### src/rtl/seq_mult_pkg.sv
// Shared types and elaboration helpers for the iterative multiplier.
// Overflow flag output is enabled by defining SEQ_MULT_OVF_EN.
package seq_mult_pkg;

    typedef enum logic [1:0] {
        IDLE = 2'd0,
        RUN  = 2'd1,
        DONE = 2'd2
    } state_e;

    function automatic int clog2(input int v);
        int r;
        r = 0;
        for (int i = 0; i < 32; i++) begin
            if ((1 << r) < v) r++;
        end
        return r;
    endfunction

    function automatic int iter_count(input int w, input int s);
        return w / s;
    endfunction

    function automatic bit step_legal(input int s);
        return (s == 1) || (s == 2) || (s == 4) || (s == 8) || (s == 16);
    endfunction

    function automatic bit cfg_legal(input int w, input int s);
        return step_legal(s) && (w >= 4) && ((w % 2) == 0) && ((w % s) == 0);
    endfunction

endpackage

### src/rtl/seq_mult_step.sv
// One multiply iteration: folds a STEP-bit slice of the multiplier,
// shifted into position, into the running accumulator.
module seq_mult_step #(
    parameter int WIDTH = 32,
    parameter int STEP  = 8,
    parameter int CW    = 2
) (
    input  logic [WIDTH-1:0]   mcand_i,
    input  logic [STEP-1:0]    bits_i,
    input  logic [2*WIDTH-1:0] acc_i,
    input  logic [CW-1:0]      idx_i,
    output logic [2*WIDTH-1:0] acc_o
);

    logic [2*WIDTH-1:0] pp;
    logic [2*WIDTH-1:0] pp_sh;
    int                 shamt;

    always_comb begin
        pp    = (2*WIDTH)'(mcand_i) * (2*WIDTH)'(bits_i);
        shamt = int'(idx_i) * STEP;
        pp_sh = pp << shamt;
        acc_o = acc_i + pp_sh;
    end

endmodule

### src/rtl/seq_multiplier.sv
// Iterative signed/unsigned multiplier retiring STEP multiplier bits per cycle.
// Define SEQ_MULT_OVF_EN to add the ovf output (product exceeds WIDTH bits).
module seq_multiplier
    import seq_mult_pkg::*;
#(
    parameter int WIDTH = 32,
    parameter int STEP  = 8
) (
    input  logic               clk,
    input  logic               rst,
    input  logic               start,
    input  logic               signed_mode,
    input  logic [WIDTH-1:0]   in1,
    input  logic [WIDTH-1:0]   in2,
    output logic               busy,
    output logic               done,
`ifdef SEQ_MULT_OVF_EN
    output logic               ovf,
`endif
    output logic [2*WIDTH-1:0] out
);

    localparam int N  = iter_count(WIDTH, STEP);
    localparam int CW = (clog2(N) < 1) ? 1 : clog2(N);

    if (!cfg_legal(WIDTH, STEP)) begin : g_cfg_err
        $error("seq_multiplier: illegal WIDTH/STEP combination");
    end

    state_e             state_q, state_d;
    logic [WIDTH-1:0]   mcand_q, mcand_d;
    logic [WIDTH-1:0]   mplier_q, mplier_d;
    logic [2*WIDTH-1:0] acc_q, acc_d;
    logic [CW-1:0]      cnt_q, cnt_d;
    logic               neg_q, neg_d;
    logic [2*WIDTH-1:0] out_q, out_d;
    logic [2*WIDTH-1:0] acc_nx;
    logic [2*WIDTH-1:0] res;
    logic [WIDTH-1:0]   mag1, mag2;
    logic               take;
`ifdef SEQ_MULT_OVF_EN
    logic               sgn_q, sgn_d;
    logic               ovf_q, ovf_d;
    logic [WIDTH:0]     hi_s;
`endif

    seq_mult_step #(
        .WIDTH (WIDTH),
        .STEP  (STEP),
        .CW    (CW)
    ) u_step (
        .mcand_i (mcand_q),
        .bits_i  (mplier_q[STEP-1:0]),
        .acc_i   (acc_q),
        .idx_i   (cnt_q),
        .acc_o   (acc_nx)
    );

    // Signed operands are reduced to magnitudes; the sign is reapplied at the end.
    always_comb begin
        mag1 = (signed_mode && in1[WIDTH-1]) ? (~in1 + WIDTH'(1)) : in1;
        mag2 = (signed_mode && in2[WIDTH-1]) ? (~in2 + WIDTH'(1)) : in2;
        res  = neg_q ? (~acc_nx + (2*WIDTH)'(1)) : acc_nx;
        take = start && (state_q != RUN);
    end

    always_comb begin
        state_d  = state_q;
        mcand_d  = mcand_q;
        mplier_d = mplier_q;
        acc_d    = acc_q;
        cnt_d    = cnt_q;
        neg_d    = neg_q;
        out_d    = out_q;
`ifdef SEQ_MULT_OVF_EN
        sgn_d    = sgn_q;
        ovf_d    = ovf_q;
        hi_s     = res[2*WIDTH-1:WIDTH-1];
`endif
        unique case (state_q)
            IDLE, DONE: begin
                state_d = IDLE;
                if (take) begin
                    state_d  = RUN;
                    mcand_d  = mag1;
                    mplier_d = mag2;
                    acc_d    = '0;
                    cnt_d    = '0;
                    neg_d    = signed_mode & (in1[WIDTH-1] ^ in2[WIDTH-1]);
`ifdef SEQ_MULT_OVF_EN
                    sgn_d    = signed_mode;
`endif
                end
            end
            RUN: begin
                acc_d    = acc_nx;
                mplier_d = mplier_q >> STEP;
                cnt_d    = cnt_q + CW'(1);
                if (cnt_q == CW'(N - 1)) begin
                    state_d = DONE;
                    out_d   = res;
`ifdef SEQ_MULT_OVF_EN
                    ovf_d   = sgn_q ? !((&hi_s) || !(|hi_s))
                                    : (|res[2*WIDTH-1:WIDTH]);
`endif
                end
            end
            default: state_d = IDLE;
        endcase
    end

    always_ff @(posedge clk or posedge rst) begin
        if (rst) begin
            state_q  <= IDLE;
            mcand_q  <= '0;
            mplier_q <= '0;
            acc_q    <= '0;
            cnt_q    <= '0;
            neg_q    <= 1'b0;
            out_q    <= '0;
        end else begin
            state_q  <= state_d;
            mcand_q  <= mcand_d;
            mplier_q <= mplier_d;
            acc_q    <= acc_d;
            cnt_q    <= cnt_d;
            neg_q    <= neg_d;
            out_q    <= out_d;
        end
    end

`ifdef SEQ_MULT_OVF_EN
    always_ff @(posedge clk or posedge rst) begin
        if (rst) begin
            sgn_q <= 1'b0;
            ovf_q <= 1'b0;
        end else begin
            sgn_q <= sgn_d;
            ovf_q <= ovf_d;
        end
    end

    assign ovf = ovf_q;
`endif

    assign busy = (state_q == RUN);
    assign done = (state_q == DONE);
    assign out  = out_q;

endmodule

### config.mk
export PLATFORM = ihp-sg13g2
export DESIGN_NAME = seq_multiplier
export DESIGN_NICKNAME = d
export VERILOG_FILES = /design/src/rtl/seq_mult_pkg.sv /design/src/rtl/seq_mult_step.sv /design/src/rtl/seq_multiplier.sv
export SDC_FILE = /design/constraint.sdc
export NUM_CORES = 1
export LEC_CHECK = 0
export BUFFER_PORTS_ARGS = -buffer_cell sg13g2_buf_2
export CORE_AREA = 22 22 331 334
export DETAILED_ROUTE_END_ITERATION = 8
export DIE_AREA = 0 0 353 356
export GPL_TIMING_DRIVEN = 0
export PLACE_DENSITY = 0.72
export SLEW_MARGIN = 20
export SYNTH_ARGS = -nofsm -noshare
export SYNTH_HDL_FRONTEND = slang
export SYNTH_HIERARCHICAL = 1
export SYNTH_SLANG_ARGS = --single-unit
export TNS_END_PERCENT = 10
### constraint.sdc
create_clock -name clk -period 6.5 [get_ports clk]
set_input_delay 0.65 -clock clk [delete_from_list [all_inputs] [get_ports clk]]
set_output_delay 0.65 -clock clk [all_outputs]
set_load 0.005 [all_outputs]
==> flow_summary.json, run 1 <==
{
  "rsz0062_at_grt": "yes",
  "cp_slowest_cell": "mux4_1",
  "cp.required_ns": 6.69,
  "cts_made_buffers": 49,
  "viasPerCell": 6.53,
  "antenna_left": 0,
  "cap_violations": 0,
  "htree_levels": 5,
  "endpoint_kind": "flop",
  "setup_viol": 17,
  "cts_root_buffer": "buf_16",
  "finalHoldViolCount": 0,
  "grt_pass1_wl_mm": 208,
  "drt_pre_antenna_iters": 5,
  "outcome": "finished, violations left",
  "ios": 134,
  "die_area_mm2": 0.126,
  "fin_skew_ns": 0.0160,
  "synthFlopType": "dfrbpq_1",
  "rows": 82,
  "worstHoldPathType": "reg2reg",
  "path_buf_inv": 11,
  "critical-path-top-delay-family": "compound AO/OA/AOI/OAI gates",
  "via_count": 34511,
  "slew_headroom": 0.819,
  "grtUsageTotal": 0.138,
  "worstPathArrival_ns": 6.96,
  "synth_top_area_share": 0.186,
  "drv_fanout": 1,
  "avgSynthCellArea_um2": 11.9,
  "cts_tree": "done",
  "clk_latency_ns": 0.32,
  "path_clk_slew_ns": 0.02,
  "postSynthCellCount": 4374,
  "tightest_slew_ns": 0.453,
  "place_congestion": 0.525,
  "fp.dieH_um": 356,
  "clock-sinks": 197,
  "wirelength_mm": 142,
  "syn-num-nets": 4442,
  "die_w_um": 353,
  "ys_types": 38,
  "slew_violations": 0,
  "whs_ns": 0.278,
  "path_class": "reg2reg",
  "drc": 0,
  "cts_buffer_depth": 3,
  "cp_common_cell": "o21ai_1",
  "antenna_cells_inserted": 0,
  "setup_ws_ns": -0.278,
  "drive_above_1_share": 0.132,
  "yosysSeqAreaShare": 0.186,
  "critical-path-max-stage-delay_ns": 0.23,
  "grt.overflow.total": 0,
  "hpwl_mm": 109,
  "n_fill_cell": 5163,
  "yosys_warnings": 4,
  "nNetsFinal": 5351,
  "grt_pass1_vias": 31508,
  "first_iter_violations": 2671,
  "synth_common_cells": "616 x nand2_1, 473 x o21ai_1, 425 x xnor2_1",
  "crit_path_start_kind": "flop",
  "synth_top_cell_by_area": "dfrbpq_1",
  "synth_most_common_cell": "nand2_1",
  "ys_ff_latch": 197,
  "finalCriticalPeriod_ns": 6.78,
  "area_delta_synth_final_pct": 21.1,
  "violations": "fanout limit, setup timing",
  "max_freq_mhz": 148,
  "finalCritPeriodShare": 1.04,
  "routedWlPerCell_um": 26.8,
  "synth_area_leaders": "dfrbpq_1 19%, xnor2_1 12%, nand2_1 8.6%",
  "core_mm2": 0.0957,
  "antenna_found_initial": 2,
  "hold_buffers": 0,
  "netlist_area_mm2": 0.0519,
  "grt_start_max_net_pins": 17,
  "cp_max_fo": 8,
  "nWellTaps": 0,
  "start_util": 0.542,
  "io_buffer_count": 132
}
-- through the flow --
stage,setup slack (ns),util,area [um^2],instances,setup TNS [ns]
2_1_floorplan,0.638,-,51900,4374,0
3_3_place_gp,-0.870,0.555,53100,4506,-11.28
3_5_place_dp,-2.10,0.570,54600,4712,-73.68
4_1_cts,-0.118,0.629,60200,5079,-0.871
5_1_grt,-0.655,0.657,62800,5286,-10.45
6_report,-0.278,0.657,62800,5286,-2.66
-- tightest hold or removal path: stages (launching register included) --
cell and delay [ns]:
dfrbpq_1 0.17, nand2_1 0.04, o21ai_1 0.04
-- sequential cells by signal, indices dropped and copies added (netlist names) --
signal    flops
acc_q        64
out          64
mcand_q      32
mplier_q     32
cnt_q         2
state_q       2
neg_q         1
-- cell type report --
class                   count  area, um^2  area share
clock inverters             5        27.2    0.000433
multi-input cells        3499       37200       0.592
repair buffers            870        7640       0.122
flip-flops and latches    197        9660       0.154
clock buffers              49        2220      0.0354
inverters                 193        1050      0.0168
plain buffers             473        5010      0.0797
-- path summary, 6_finish.rpt --
check	slack, ns	cells after the start	endpoint	startpoint
max	-0.28	51	out[63]	mcand_q[16]
min	0.28	2	mcand_q[11]	mcand_q[11]
max reg2reg	-0.28	51	out[63]	mcand_q[16]
min reg2reg	0.28	2	mcand_q[11]	mcand_q[11]
max in group asynchronous	4.49	7	mplier_q[5]	rst
min in group asynchronous	0.97	3	acc_q[30]	rst
-- timing repair --
item,4_1_cts,5_1_grt
gates resized for setup,220,191
pin swaps,198,279
setup endpoints to repair,71,54
cloned,0,0
setup buffers,318,228
-- cells in the final DEF, fill, tap and decap left out, types with 80 or more instances in the layout --
| master | instances |
|---|---|
| dfrbpq_1 | 190 |
| a21oi_1 | 232 |
| nand4_1 | 80 |
| a21o_1 | 108 |
| xnor2_1 | 425 |
| xor2_1 | 244 |
| nand2_1 | 569 |
| nor2_1 | 246 |
| buf_1 | 886 |
| buf_2 | 308 |
| inv_1 | 196 |
| nand3_1 | 123 |
| and2_1 | 110 |
| o21ai_1 | 473 |
| buf_8 | 85 |
| a22oi_1 | 193 |
-- metal layers --
layer / vias up / share of wire / wire length (um) / track usage
Metal1: 16730 / - / - / -
Metal2: 15914 / 0.48 / 67900 / 0.335
Metal3: 1830 / 0.42 / 59500 / 0.213
Metal4: 37 / 0.098 / 13900 / 0.0161
Metal5: - / 0.0024 / 347 / 0
-- logic make-up after synthesis --
logic type                synth area share
muxes                               0.0170
AOI/OAI and AO/OA                    0.216
and+or+nand+nor                      0.284
DFF                                  0.186
xor gates and xnor gates             0.187
buffers and inverters                0.110
Power of run 1 is left out: the tool's default activity adds up to more than one toggle a clock period on the data nets, which glitch-free logic cannot reach.
==> run 2, diff against run 1 <==
- CORE_AREA: 22 22 331 334 -> 18 18 342 345
- CTS_CLUSTER_DIAMETER: default -> 60
- DIE_AREA: 0 0 353 356 -> 0 0 360 363
- PLACE_DENSITY: 0.72 -> 0.66
==> run 2 against run 1 <==
  * The flow still finishes with violations (fanout limit, setup timing)
  * Critical path depth is 5 higher
  * Non-clock buffer count grew 107
  * Die area is 4.0% higher
  * Via count rose by 0.81%
  * Sequential share of layout area decreased by 0.31 points
  * Flip-flop and latch count is the same
  * Clock-buffer cell count did not move
  * Global-route usage is 0.16 points lower
  * Register-to-register slack improved by 0.04 ns
  * Routed wire length grew 2.4%
  * First-iteration DRC count is 3.6% lower
  * Utilization fell by 4.7 points
  * Critical path type unchanged
  * Highest routed layer unchanged
==> flow_summary.json, run 2 (same netlist as run 1, synthesis figures left out) <==
{
  "outcome": "finished, violations left",
  "violations": "fanout limit, setup timing",
  "grt_pass1_wl_mm": 213,
  "wl_metal2_mm": 70.3,
  "grt_start_max_net_pins": 17,
  "setup_viol": 14,
  "clk_latency_ns": 0.33,
  "tightest_slew_ns": 0.447,
  "die_w_um": 360,
  "first_iter_violations": 2576,
  "place_congestion": 0.508,
  "hold_path_end": "out[48]",
  "cp_max_fo": 8,
  "cp_common_cell": "buf_1",
  "via_count": 34792,
  "drive_above_1_share": 0.134,
  "r2r_cells": 56,
  "routedWlPerCell_um": 26.9,
  "endpoint_kind": "flop",
  "setup_ws_ns": -0.236,
  "cp_slowest_cell": "xnor2_1",
  "wl_metal4_mm": 12.9,
  "core_mm2": 0.105,
  "dr_wl_metal3_mm": 61.8,
  "area_delta_synth_final_pct": 23.6,
  "cp.required_ns": 6.70,
  "reg2reg_to": "out[61]",
  "drc": 0,
  "r2r-start": "mplier_q[4]",
  "final_common_cell": "buf_1",
  "hpwl_mm": 111,
  "slew_violations": 0,
  "final.setup.tns_ns": -1.72,
  "reg2reg_slack_ns": -0.24,
  "cts_tree": "done",
  "cap_violations": 0,
  "final_cell_mix": "975 x buf_1, 561 x nand2_1, 473 x o21ai_1",
  "max_freq_mhz": 148,
  "grt.overflow.total": 0,
  "dp_slack_ns": -2.12,
  "antenna_left": 0,
  "drt_pre_antenna_iters": 7,
  "cts_root_buffer": "buf_16",
  "antenna_found_initial": 0,
  "antenna_cells_inserted": 0,
  "critical-path-max-stage-delay_ns": 0.24,
  "n_fill_cell": 5955,
  "crit_path_start_kind": "flop",
  "finalCritPeriodShare": 1.04,
  "fin_skew_ns": 0.0286,
  "finalHoldViolCount": 0,
  "slew_headroom": 0.822,
  "finalCriticalPeriod_ns": 6.74,
  "drv_fanout": 1,
  "cts_buffer_depth": 3,
  "rows": 86,
  "io_buffer_count": 132,
  "clock-sinks": 197,
  "htree_levels": 5,
  "path_clk_slew_ns": 0.02,
  "nNetsFinal": 5458,
  "grt_pass1_vias": 31915,
  "wirelength_mm": 145,
  "hp-start": "out[48]",
  "holdPathStages": 2,
  "worstPathArrival_ns": 6.94,
  "final_core_util": 0.609,
  "viasPerCell": 6.45,
  "whs_ns": 0.279,
  "path_class": "reg2reg",
  "fp.dieH_um": 363,
  "cts_made_buffers": 49,
  "rsz0062_at_grt": "yes",
  "grtUsageTotal": 0.136,
  "die_area_mm2": 0.131,
  "nWellTaps": 0,
  "ios": 134,
  "worstHoldPathType": "reg2reg",
  "hold_buffers": 0,
  "start_util": 0.493
}
run 2: cell types whose count changed in the layout (fill, tap and decap cells not counted), sizes merged:
| cell | change |
|---|---|
| buf | +107 |
run 2: how the worst max path moves through the flow:
| stage | to | start | slack [ns] |
|---|---|---|---|
| after floorplan | out[61] | mplier_q[3] | 0.64 |
| after global placement | out[61] | mplier_q[0] | -0.94 |
| after detailed placement | out[61] | mplier_q[0] | -2.12 |
| after CTS | out[63] | mplier_q[3] | -0.08 |
| after global routing | out[61] | mplier_q[3] | -0.55 |
| final | out[61] | mplier_q[4] | -0.24 |
run 2: layout make-up:
class	count	area, um^2	area share
repair buffers	995	8970	0.140
inverters	193	1050	0.0164
flip-flops and latches	197	9660	0.151
clock buffers	49	2220	0.0347
multi-input cells	3499	37200	0.580
clock inverters	5	27.2	0.000425
plain buffers	455	4990	0.0779
run 2: per-stage QoR:
stage / cells / cell area [um^2]
2_1_floorplan: 4374 / 51900
3_3_place_gp: 4506 / 53100
3_5_place_dp: 4713 / 54600
4_1_cts: 5150 / 60600
5_1_grt: 5393 / 64100
6_report: 5393 / 64100
run 2: critical path: cells and delay by family (launching register included):
| kind | cells | cell delay [ns] |
|---|---|---|
| flip-flops | 1 | 0.21 |
| multiplexers | 1 | 0.16 |
| AO/OA/AOI/OAI | 16 | 1.79 |
| AND/OR/NAND/NOR | 17 | 2.05 |
| XOR/XNOR | 7 | 1.16 |
| buffers and inverters | 15 | 1.27 |
run 2: repair_timing:
item                       CTS  global route
pin swaps                  176           334
setup buffers              387           299
setup endpoints to repair   70            65
resized for setup          202           267
run 2: per-layer routing:
layer	GRT usage	part of all wire	up-vias
Metal1	-	-	16975
Metal2	0.335	0.48	16098
Metal3	0.212	0.43	1695
Metal4	0.0101	0.089	24
Metal5	0	0.00084	-
Power of run 2 is left out for the same reason.
==> run 3, diff against run 2 <==
- BUFFER_PORTS_ARGS: -buffer_cell sg13g2_buf_2 -> -buffer_cell sg13g2_buf_4
==> run 3 against run 2 <==
  * The run still ends with fanout limit, setup timing unresolved
  * Cell count is 3.6% lower
  * Global-route usage down 0.37 points
  * Non-clock buffer count is 192 lower
  * Sequential share of layout area up 0.30 points
  * Die area is the same
  * Setup slack worse by 0.024 ns
  * Via count shrank 2.9%
  * Critical path type unchanged
  * Largest cell class unchanged
==> flow_summary.json, run 3 (same netlist as run 1, synthesis figures left out) <==
{
  "area_delta_synth_final_pct": 21.2,
  "nWellTaps": 0,
  "clock-sinks": 197,
  "crit_path_start_kind": "flop",
  "via_count": 33781,
  "grtUsageTotal": 0.132,
  "core_mm2": 0.105,
  "cts_buffer_depth": 3,
  "fin_skew_ns": 0.0299,
  "nNetsFinal": 5266,
  "finalCriticalPeriod_ns": 6.76,
  "worstHoldPathType": "reg2reg",
  "violations": "fanout limit, setup timing",
  "antenna_cells_inserted": 0,
  "grt_start_max_net_pins": 17,
  "drt_pre_antenna_iters": 5,
  "ios": 134,
  "htree_levels": 5,
  "outcome": "finished, violations left",
  "drive_above_1_share": 0.135,
  "cts_tree": "done",
  "slew_headroom": 0.822,
  "setup_viol": 14,
  "critical-path-max-stage-delay_ns": 0.22,
  "rows": 86,
  "hpwl_mm": 112,
  "slew_violations": 0,
  "drv_fanout": 1,
  "cp.required_ns": 6.70,
  "wirelength_mm": 140,
  "first_iter_violations": 2286,
  "path_class": "reg2reg",
  "cp_slowest_cell": "a221oi_1",
  "cp_max_fo": 8,
  "path_clk_slew_ns": 0.02,
  "cts_root_buffer": "buf_16",
  "final_cell_mix": "788 x buf_1, 569 x nand2_1, 473 x o21ai_1",
  "die_w_um": 360,
  "grt_pass1_wl_mm": 207,
  "grt_pass1_vias": 31044,
  "rsz0062_at_grt": "yes",
  "viasPerCell": 6.50,
  "max_freq_mhz": 148,
  "cp_common_cell": "o21ai_1",
  "worstPathArrival_ns": 6.96,
  "finalCritPeriodShare": 1.04,
  "tightest_slew_ns": 0.447,
  "grt.overflow.total": 0,
  "routedWlPerCell_um": 27.0,
  "endpoint_kind": "flop",
  "finalHoldViolCount": 0,
  "setup_ws_ns": -0.260,
  "clk_latency_ns": 0.34,
  "start_util": 0.493,
  "fp.dieH_um": 363,
  "die_area_mm2": 0.131,
  "antenna_found_initial": 0,
  "drc": 0,
  "final_common_cell": "buf_1",
  "cap_violations": 0,
  "place_congestion": 0.503,
  "antenna_left": 0,
  "final_cells": 5201,
  "cts_made_buffers": 49,
  "place_inst": 4712,
  "io_buffer_count": 132
}
run 3: changes by cell type in the layout (fill, tap and decap cells not counted), moves of 9 or more:
cell and delta:
buf_1 -187, buf_16 -13, a21oi_2 -9, a21oi_1 +9
buf_4 +124, buf_2 -117
run 3: through the flow:
stage	utilization	hold slack, ns	cell area [um^2]	setup slack (ns)	TNS (ns)
after floorplan	-	0.260	51900	0.638	0
after global placement	0.511	0.270	53800	-0.919	-13.26
after detailed placement	0.526	0.276	55300	-2.13	-79.15
after CTS	0.566	0.282	59500	-0.364	-2.85
after global routing	0.598	0.290	62800	-0.630	-10.62
final	0.598	0.278	62800	-0.260	-2.19
run 3: metal layers:
metal	GRT usage	routed length, um
Metal2	0.326	68400
Metal3	0.209	60300
Metal4	0.00596	11400
Metal5	0	312
run 3: final timing paths:
check	start	endpoint	slack, ns	cells past startpoint
worst max-delay path	mcand_q[2]	out[63]	-0.26	55
worst min-delay path	mcand_q[14]	mcand_q[14]	0.28	2
worst max register to register	mcand_q[2]	out[63]	-0.26	55
worst min register to register	mcand_q[14]	mcand_q[14]	0.28	2
max in group asynchronous	rst	acc_q[61]	4.41	7
min in group asynchronous	rst	acc_q[27]	0.98	3
run 3: critical path, delay by kind of cell (launching register included):
kind	cells	cell delay, ns
DFF	1	0.19
xor gates and xnor gates	4	0.50
AOI/OAI and AO/OA	20	2.41
buffers and inverters	13	1.21
and+or+nand+nor	18	2.30
run 3: repair_timing:
action / in CTS / in global routing
setup endpoints to repair: 71 / 44
setup buffers: 161 / 298
hold buffers: 0 / 0
gates resized for setup: 181 / 233
pin swaps: 121 / 311
run 3: area by class of cell:
cell class,count,area (um^2)
fillers,6078,42300
multi-input cells,3499,37100
flip-flops and latches,197,9660
repair buffers,795,7870
plain buffers,463,4920
clock buffers,49,2220
inverters,193,1050
clock inverters,5,27.2
Power of run 3 is left out for the same reason.
